<file path="src/rtl/mips_datapath_alu_muldiv_pkg.sv">
// Shared types for the MIPS multiply/divide unit:
// op encodings, FSM states and a width helper.
package mips_datapath_alu_muldiv_pkg;

  localparam int OP_W = 3;

  typedef enum logic [OP_W-1:0] {
    OP_NOP  = 3'd0,
    OP_MULS = 3'd1,
    OP_MULU = 3'd2,
    OP_DIVS = 3'd3,
    OP_DIVU = 3'd4,
    OP_MTHI = 3'd5,
    OP_MTLO = 3'd6,
    OP_RSVD = 3'd7
  } op_e;

  typedef enum logic [1:0] {
    ST_IDLE = 2'd0,
    ST_MUL  = 2'd1,
    ST_DIV  = 2'd2,
    ST_FIX  = 2'd3
  } state_e;

  // ceil(log2(n)); counters add one bit so they can hold n itself
  function automatic int clog2w(input int n);
    int r;
    r = 0;
    for (int i = 0; i < 31; i++) begin
      if ((1 << i) < n) r = i + 1;
    end
    return r;
  endfunction

endpackage

</file>
<file path="src/rtl/mips_datapath_alu_divider_iter.sv">
// Unsigned restoring radix-2 divider, one quotient bit per cycle.
// The first step is taken on the load edge, so DATA_W edges finish it.
module mips_datapath_alu_divider_iter
  import mips_datapath_alu_muldiv_pkg::*;
#(
  parameter int DATA_W = 32
) (
  input  logic              clk,
  input  logic              rst,
  input  logic              i_load,
  input  logic              i_abort,
  input  logic [DATA_W-1:0] i_dividend,
  input  logic [DATA_W-1:0] i_divisor,
  output logic              o_last,
  output logic              o_done,
  output logic [DATA_W-1:0] o_quo,
  output logic [DATA_W-1:0] o_rem
);

  localparam int CW = clog2w(DATA_W) + 1;
  localparam logic [CW-1:0] LAST = CW'(DATA_W - 1);

  logic [DATA_W-1:0] r_rem;
  logic [DATA_W-1:0] r_quo;
  logic [DATA_W-1:0] r_dvs;
  logic [CW-1:0]     r_cnt;
  logic              r_run;
  logic              r_done;

  logic [DATA_W-1:0] w_rem_in;
  logic [DATA_W-1:0] w_quo_in;
  logic [DATA_W-1:0] w_dvs_in;
  logic [DATA_W:0]   w_sh;
  logic [DATA_W-1:0] w_diff;
  logic              w_ge;
  logic [DATA_W-1:0] w_rem_nx;
  logic [DATA_W-1:0] w_quo_nx;

  // One shift-subtract step, fed from fresh operands on load
  always_comb begin
    w_rem_in = i_load ? '0 : r_rem;
    w_quo_in = i_load ? i_dividend : r_quo;
    w_dvs_in = i_load ? i_divisor : r_dvs;
    w_sh     = {w_rem_in, w_quo_in[DATA_W-1]};
    w_ge     = (w_sh >= {1'b0, w_dvs_in});
    w_diff   = w_sh[DATA_W-1:0] - w_dvs_in;
    w_rem_nx = w_ge ? w_diff : w_sh[DATA_W-1:0];
    w_quo_nx = {w_quo_in[DATA_W-2:0], w_ge};
  end

  // Iteration registers, step counter and completion flag
  always_ff @(posedge clk or posedge rst) begin
    if (rst) begin
      r_rem  <= '0;
      r_quo  <= '0;
      r_dvs  <= '0;
      r_cnt  <= '0;
      r_run  <= 1'b0;
      r_done <= 1'b0;
    end else begin
      r_done <= 1'b0;
      if (i_abort) begin
        r_run <= 1'b0;
        r_cnt <= '0;
      end else if (i_load) begin
        r_rem <= w_rem_nx;
        r_quo <= w_quo_nx;
        r_dvs <= w_dvs_in;
        r_cnt <= CW'(1);
        r_run <= 1'b1;
      end else if (r_run) begin
        r_rem <= w_rem_nx;
        r_quo <= w_quo_nx;
        r_cnt <= r_cnt + CW'(1);
        if (r_cnt == LAST) begin
          r_run  <= 1'b0;
          r_done <= 1'b1;
        end
      end
    end
  end

  assign o_last = r_run && (r_cnt == LAST);
  assign o_done = r_done;
  assign o_quo  = r_quo;
  assign o_rem  = r_rem;

endmodule

</file>
<file path="src/rtl/mips_datapath_alu_muldiv.sv">
// MIPS multiply/divide unit owning HI/LO: pipelined multiply,
// iterative signed/unsigned divide, MTHI/MTLO and flush.
module mips_datapath_alu_muldiv
  import mips_datapath_alu_muldiv_pkg::*;
#(
  parameter int DATA_W     = 32,
  parameter int MUL_CYCLES = 2
) (
  input  logic              clk,
  input  logic              rst,
  input  logic              start,
  input  logic [OP_W-1:0]   op,
  input  logic [DATA_W-1:0] data1,
  input  logic [DATA_W-1:0] data2,
  input  logic              flush,
  output logic              busy,
  output logic              done,
  output logic [DATA_W-1:0] hi,
  output logic [DATA_W-1:0] lo
);

  localparam int MCW = $clog2(MUL_CYCLES + 1);
  localparam logic [MCW-1:0] MUL_LAST =
    MCW'((MUL_CYCLES >= 2) ? (MUL_CYCLES - 2) : 0);
  localparam logic [DATA_W-1:0] MOST_NEG =
    {1'b1, {(DATA_W-1){1'b0}}};

  state_e r_state;
  state_e w_next;

  logic [DATA_W-1:0]   r_hi;
  logic [DATA_W-1:0]   r_lo;
  logic                r_done;
  logic [2*DATA_W-1:0] r_prod;
  logic [MCW-1:0]      r_mcnt;
  logic                r_special;
  logic [DATA_W-1:0]   r_sp_hi;
  logic [DATA_W-1:0]   r_sp_lo;
  logic                r_neg_q;
  logic                r_neg_r;

  op_e                 w_op;
  logic                w_accept;
  logic                w_sdiv;
  logic [DATA_W-1:0]   w_mag1;
  logic [DATA_W-1:0]   w_mag2;
  logic                w_dz;
  logic                w_ovf;
  logic [2*DATA_W-1:0] w_ma;
  logic [2*DATA_W-1:0] w_mb;
  logic [2*DATA_W-1:0] w_prod;

  logic                w_div_load;
  logic                w_div_abort;
  logic                w_div_start;
  logic                w_mul_start;
  logic                w_mul_now;
  logic                w_mul_commit;
  logic                w_fix_commit;
  logic                w_mthi;
  logic                w_mtlo;

  logic                w_div_last;
  logic                w_div_done;
  logic [DATA_W-1:0]   w_div_quo;
  logic [DATA_W-1:0]   w_div_rem;
  logic [DATA_W-1:0]   w_q_fix;
  logic [DATA_W-1:0]   w_r_fix;

  // Operand decode: signs, magnitudes, special divides, product
  always_comb begin
    w_op     = op_e'(op);
    w_accept = start && !flush && (r_state == ST_IDLE);
    w_sdiv   = (w_op == OP_DIVS);
    w_mag1   = (w_sdiv && data1[DATA_W-1]) ? -data1 : data1;
    w_mag2   = (w_sdiv && data2[DATA_W-1]) ? -data2 : data2;
    w_dz     = (data2 == '0);
    w_ovf    = w_sdiv && (data1 == MOST_NEG) && (&data2);
    if (w_op == OP_MULS) begin
      w_ma = {{DATA_W{data1[DATA_W-1]}}, data1};
      w_mb = {{DATA_W{data2[DATA_W-1]}}, data2};
    end else begin
      w_ma = {{DATA_W{1'b0}}, data1};
      w_mb = {{DATA_W{1'b0}}, data2};
    end
    w_prod  = w_ma * w_mb;
    w_q_fix = r_neg_q ? -w_div_quo : w_div_quo;
    w_r_fix = r_neg_r ? -w_div_rem : w_div_rem;
  end

  // Next-state and commit strobes
  always_comb begin
    w_next       = r_state;
    w_div_load   = 1'b0;
    w_div_abort  = 1'b0;
    w_div_start  = 1'b0;
    w_mul_start  = 1'b0;
    w_mul_now    = 1'b0;
    w_mul_commit = 1'b0;
    w_fix_commit = 1'b0;
    w_mthi       = 1'b0;
    w_mtlo       = 1'b0;
    unique case (r_state)
      ST_IDLE: begin
        if (w_accept) begin
          unique case (w_op)
            OP_MULS, OP_MULU: begin
              w_mul_start = 1'b1;
              if (MUL_CYCLES == 1) w_mul_now = 1'b1;
              else w_next = ST_MUL;
            end
            OP_DIVS, OP_DIVU: begin
              w_div_start = 1'b1;
              if (w_dz || w_ovf) begin
                w_next = ST_FIX;
              end else begin
                w_next     = ST_DIV;
                w_div_load = 1'b1;
              end
            end
            OP_MTHI: w_mthi = 1'b1;
            OP_MTLO: w_mtlo = 1'b1;
            OP_NOP, OP_RSVD: ;
            default: ;
          endcase
        end
      end
      ST_MUL: begin
        if (r_mcnt == MUL_LAST) begin
          w_mul_commit = 1'b1;
          w_next       = ST_IDLE;
        end else if (flush) begin
          w_next = ST_IDLE;
        end
      end
      ST_DIV: begin
        if (flush) begin
          w_div_abort = 1'b1;
          w_next      = ST_IDLE;
        end else if (w_div_last) begin
          w_next = ST_FIX;
        end
      end
      ST_FIX: begin
        w_fix_commit = r_special || w_div_done;
        w_next       = ST_IDLE;
      end
      default: w_next = ST_IDLE;
    endcase
  end

  // FSM state register
  always_ff @(posedge clk or posedge rst) begin
    if (rst) r_state <= ST_IDLE;
    else     r_state <= w_next;
  end

  // Operand latch, multiply hold, special results and HI/LO
  always_ff @(posedge clk or posedge rst) begin
    if (rst) begin
      r_hi      <= '0;
      r_lo      <= '0;
      r_done    <= 1'b0;
      r_prod    <= '0;
      r_mcnt    <= '0;
      r_special <= 1'b0;
      r_sp_hi   <= '0;
      r_sp_lo   <= '0;
      r_neg_q   <= 1'b0;
      r_neg_r   <= 1'b0;
    end else begin
      r_done <= w_mul_now || w_mul_commit || w_fix_commit;
      if (w_mul_start) begin
        r_prod <= w_prod;
        r_mcnt <= '0;
      end else if (r_state == ST_MUL) begin
        r_mcnt <= r_mcnt + MCW'(1);
      end
      if (w_div_start) begin
        r_special <= w_dz || w_ovf;
        r_sp_hi   <= w_dz ? data1 : '0;
        r_sp_lo   <= w_dz ? '1 : MOST_NEG;
        r_neg_q   <= w_sdiv && (data1[DATA_W-1] ^ data2[DATA_W-1]);
        r_neg_r   <= w_sdiv && data1[DATA_W-1];
      end
      if (w_mthi) r_hi <= data1;
      if (w_mtlo) r_lo <= data1;
      if (w_mul_now) begin
        r_hi <= w_prod[2*DATA_W-1:DATA_W];
        r_lo <= w_prod[DATA_W-1:0];
      end
      if (w_mul_commit) begin
        r_hi <= r_prod[2*DATA_W-1:DATA_W];
        r_lo <= r_prod[DATA_W-1:0];
      end
      if (w_fix_commit) begin
        r_hi <= r_special ? r_sp_hi : w_r_fix;
        r_lo <= r_special ? r_sp_lo : w_q_fix;
      end
    end
  end

  mips_datapath_alu_divider_iter #(
    .DATA_W(DATA_W)
  ) u_div (
    .clk       (clk),
    .rst       (rst),
    .i_load    (w_div_load),
    .i_abort   (w_div_abort),
    .i_dividend(w_mag1),
    .i_divisor (w_mag2),
    .o_last    (w_div_last),
    .o_done    (w_div_done),
    .o_quo     (w_div_quo),
    .o_rem     (w_div_rem)
  );

  assign busy = (r_state != ST_IDLE);
  assign done = r_done;
  assign hi   = r_hi;
  assign lo   = r_lo;

endmodule

</file>
<file path="config.mk">
export PLATFORM = ihp-sg13g2
export DESIGN_NAME = mips_datapath_alu_muldiv
export DESIGN_NICKNAME = d
export VERILOG_FILES = /design/src/rtl/mips_datapath_alu_muldiv_pkg.sv /design/src/rtl/mips_datapath_alu_divider_iter.sv /design/src/rtl/mips_datapath_alu_muldiv.sv
export SDC_FILE = /design/constraint.sdc
export NUM_CORES = 2
export LEC_CHECK = 0
export BUFFER_PORTS_ARGS = -buffer_cell sg13g2_buf_2
export CAP_MARGIN = 0
export CELL_PAD_IN_SITES_DETAIL_PLACEMENT = 0
export CELL_PAD_IN_SITES_GLOBAL_PLACEMENT = 1
export CORE_ASPECT_RATIO = 0.75
export CORE_MARGIN = 25
export CORE_UTILIZATION = 50
export DETAILED_ROUTE_END_ITERATION = 8
export MAX_ROUTING_LAYER = Metal4
export PLACE_DENSITY_LB_ADDON = 0.1
export SLEW_MARGIN = 20
export SYNTH_ARGS = -nofsm -noshare
export SYNTH_HDL_FRONTEND = slang
export SYNTH_SLANG_ARGS = --single-unit
export TNS_END_PERCENT = 1
</file>
<file path="constraint.sdc">
create_clock -name clk -period 12.8 [get_ports clk]
set_clock_uncertainty 0.1 [all_clocks]
set_input_delay 1.28 -clock clk [delete_from_list [all_inputs] [get_ports clk]]
set_output_delay 1.28 -clock clk [all_outputs]
set_load 0.005 [all_outputs]
</file>
==> impl_metrics.csv <==
group,metric,value,unit
status,status,"finished clean",
layout,n_fill_cell,20797,
yosys,muxShareOfSynthArea,1.01,%
critical_path,cpMaxStageDelayCell,"a221oi_1",
global_route,grt.overflow.total,0,
layout,fin_nets,13903,
floorplanning,num_rows,130,
floorplanning,dieArea,384000,sq um
global_route,grt_max_degree,9,
sta,post-route-period-util,74.2,%
place,io_buffers,136,
clock_tree,clockBufferDepth,3,
floorplanning,die_h,543,um
worst_hold_path,hold_path_class,"flip-flop to flip-flop",
detailed_routing,detail-route-antenna-nets,0,
critical_path,worst-path-max-fanout,8,
yosys,synth_comb_area_leader,"simple AND/OR/NAND/NOR gates",
layout,ff_latch_area,13400,sq um
place,place_congestion,0.718,
sta,final.setup.tns,0,ps
sta,worst_slack,3310,ps
critical_path,critical_path_class,"input pin to flip-flop",
critical_path,cp.arrival,9520,ps
layout,final_common_cell,"xnor2_1",
global_route,grt_pass1_wl,686,mm
place,dpl.hpwl,420,mm
yosys,synth_top_area_cell,"xnor2_1",
floorplanning,die_x,707,um
sta,max_freq,105,MHz
yosys,yosysWarnings,1,
yosys,yosys-top-cells-area,"xnor2_1 21%, nand2_1 10%, o21ai_1 8.4%",
layout,area_delta_synth_final,-6.69,%
critical_path,required,12830,ps
place,place_ws,3290,ps
global_route,grt_usage,21.2,%
clock_tree,cts_htree_levels,3,
floorplanning,tap_cells,0,
detailed_routing,num_vias,94542,
job,max-cap-violations,0,
critical_path,cp_common_cell,"o21ai_1",
clock_tree,cts_tree,"done",
yosys,synth_cell_types,39,
sta,rsz0062_at_grt,"no",
clock_tree,root_buffer,"buf_16",
layout,multi_input_area,125000,sq um
clock_tree,cts_resized,0,
sta,worstMarginPinSlew,1030,ps
global_route,antenna_found_initial,4,
yosys,yosys.area.top_type_share,21.0,%
detailed_routing,drc,0,
yosys,syn_inst,14507,
floorplanning,boundaryPins,137,
layout,drive_gt1_share,1.90,%
critical_path,cp-end-kind,"flip-flop",
yosys,synth_area,162000,sq um
detailed_routing,initialDrtViolationCount,6921,
clock_tree,cts_buffers,44,
floorplanning,core-area,323000,sq um
yosys,avgSynthCellArea,11.2,sq um
sta,relSlewSlack,59.0,%
detailed_routing,drt_first_pass_iters,5,
sta,hold_viol,0,
yosys,synth-seq-cells,274,
detailed_routing,finalWirelength,480,mm
critical_path,slowest_delay,560,ps
yosys,synth_compound_area_share,21.1,%
sta,period_needed,9490,ps
layout,final_cell_mix,"2339 x xnor2_1, 2296 x nand2_1, 1505 x o21ai_1, 1053 x nor2_1",
clock_tree,post-cts-setup-buffers,0,
yosys,synth_simple_gate_area_share,28.5,%
clock_tree,cts_sinks,274,
yosys,synth-xor-area-share,26.6,%
sta,final_max_slew_viol_count,0,
detailed_routing,detail_route.wl_per_cell,34.7,um
critical_path,crit_path_start_kind,"input pin",
yosys,yosysSeqAreaShare,8.29,%
sta,setup_viol,0,
sta,fanout_violations,0,
clock_tree,path_clk_slew,20,ps
floorplanning,start_util,50.2,%
clock_tree,worst_skew_pair.late_latency,270,ps
yosys,syn-num-nets,14578,
clock_tree,cts.hold.buffers_added,0,
detailed_routing,via_per_inst,6.83,
global_route,grt_pass1_vias,90827,
-- synthesized netlist by cell type, drive strengths merged --
master,instances
dfrbpq,274
a21oi,1033
a21o,411
nor2,1058
xnor2,2339
or3,92
a221oi,134
nor2b,186
or2,247
nand2b,252
nand3b,40
mux2,90
nand3,307
and3,88
or4,26
a22oi,348
o21ai,1505
nor3,194
and4,42
nand2,2312
buf,1858
nand4,310
xor2,635
and2,310
inv,352
nor4,64
-- registers in the layout (all words and copies together), names as in the netlist, 2 cells and up --
register,count
r_state,2
r_sp_hi,32
hi,32
r_mcnt,2
u_div.r_cnt,6
u_div.o_rem,32
u_div.r_dvs,32
r_prod,64
lo,32
r_sp_lo,2
u_div.o_quo,32
-- logic make-up after synthesis --
group / count (synthesis)
compound gates: 3431
simple gates: 5528
buf+inv: 2210
xor+xnor: 2974
mux: 90
flops: 274
-- metal layers --
| layer | routed length [um] | global-route usage [%] |
|---|---|---|
| Metal2 | 198000 | 30.7 |
| Metal3 | 259000 | 30.4 |
| Metal4 | 23400 | 0.179 |
| Metal5 | 0 | - |
-- critical path, delay by kind of cell --
kind	cells	cell delay, ps
buf+inv	6	1310
xor+xnor	7	1690
mux	1	200
simple gates	9	1750
compound gates	17	3280
-- worst paths after layout --
path,from,to,slack (ps),depth (start not counted)
max in group asynchronous,rst,r_prod[57],9770,8
max reg2reg,r_state[0],u_div.o_rem[27],5730,38
max,data1[3],r_prod[62],3310,40
min,hi[12],hi[12],180,2
min reg2reg,hi[12],hi[12],180,2
min in group asynchronous,rst,u_div.o_rem[15],1270,2
-- final cells by class --
| class | count | share of cell area, % |
|---|---|---|
| Multi-Input combinational cell | 12023 | 82.7 |
| Sequential cell | 274 | 8.88 |
| Timing Repair Buffer | 1137 | 5.62 |
| Clock buffer | 50 | 1.50 |
| Inverter | 352 | 1.27 |
| Antenna cell | 2 | 0.00720 |
-- through the flow --
step                util [%]  area [sq um]  hold WS (ps)  cells
global placement        46.1        149000           174  13786
global route            46.8        151000           198  13836
floorplan                  -        162000           161  14507
CTS                     46.8        151000           183  13836
finish                  46.9        151000           182  13838
detailed placement      46.1        149000           176  13786
Power is left out: the tool's default activity adds up to more than one toggle a clock period on the data nets, which glitch-free logic cannot reach.
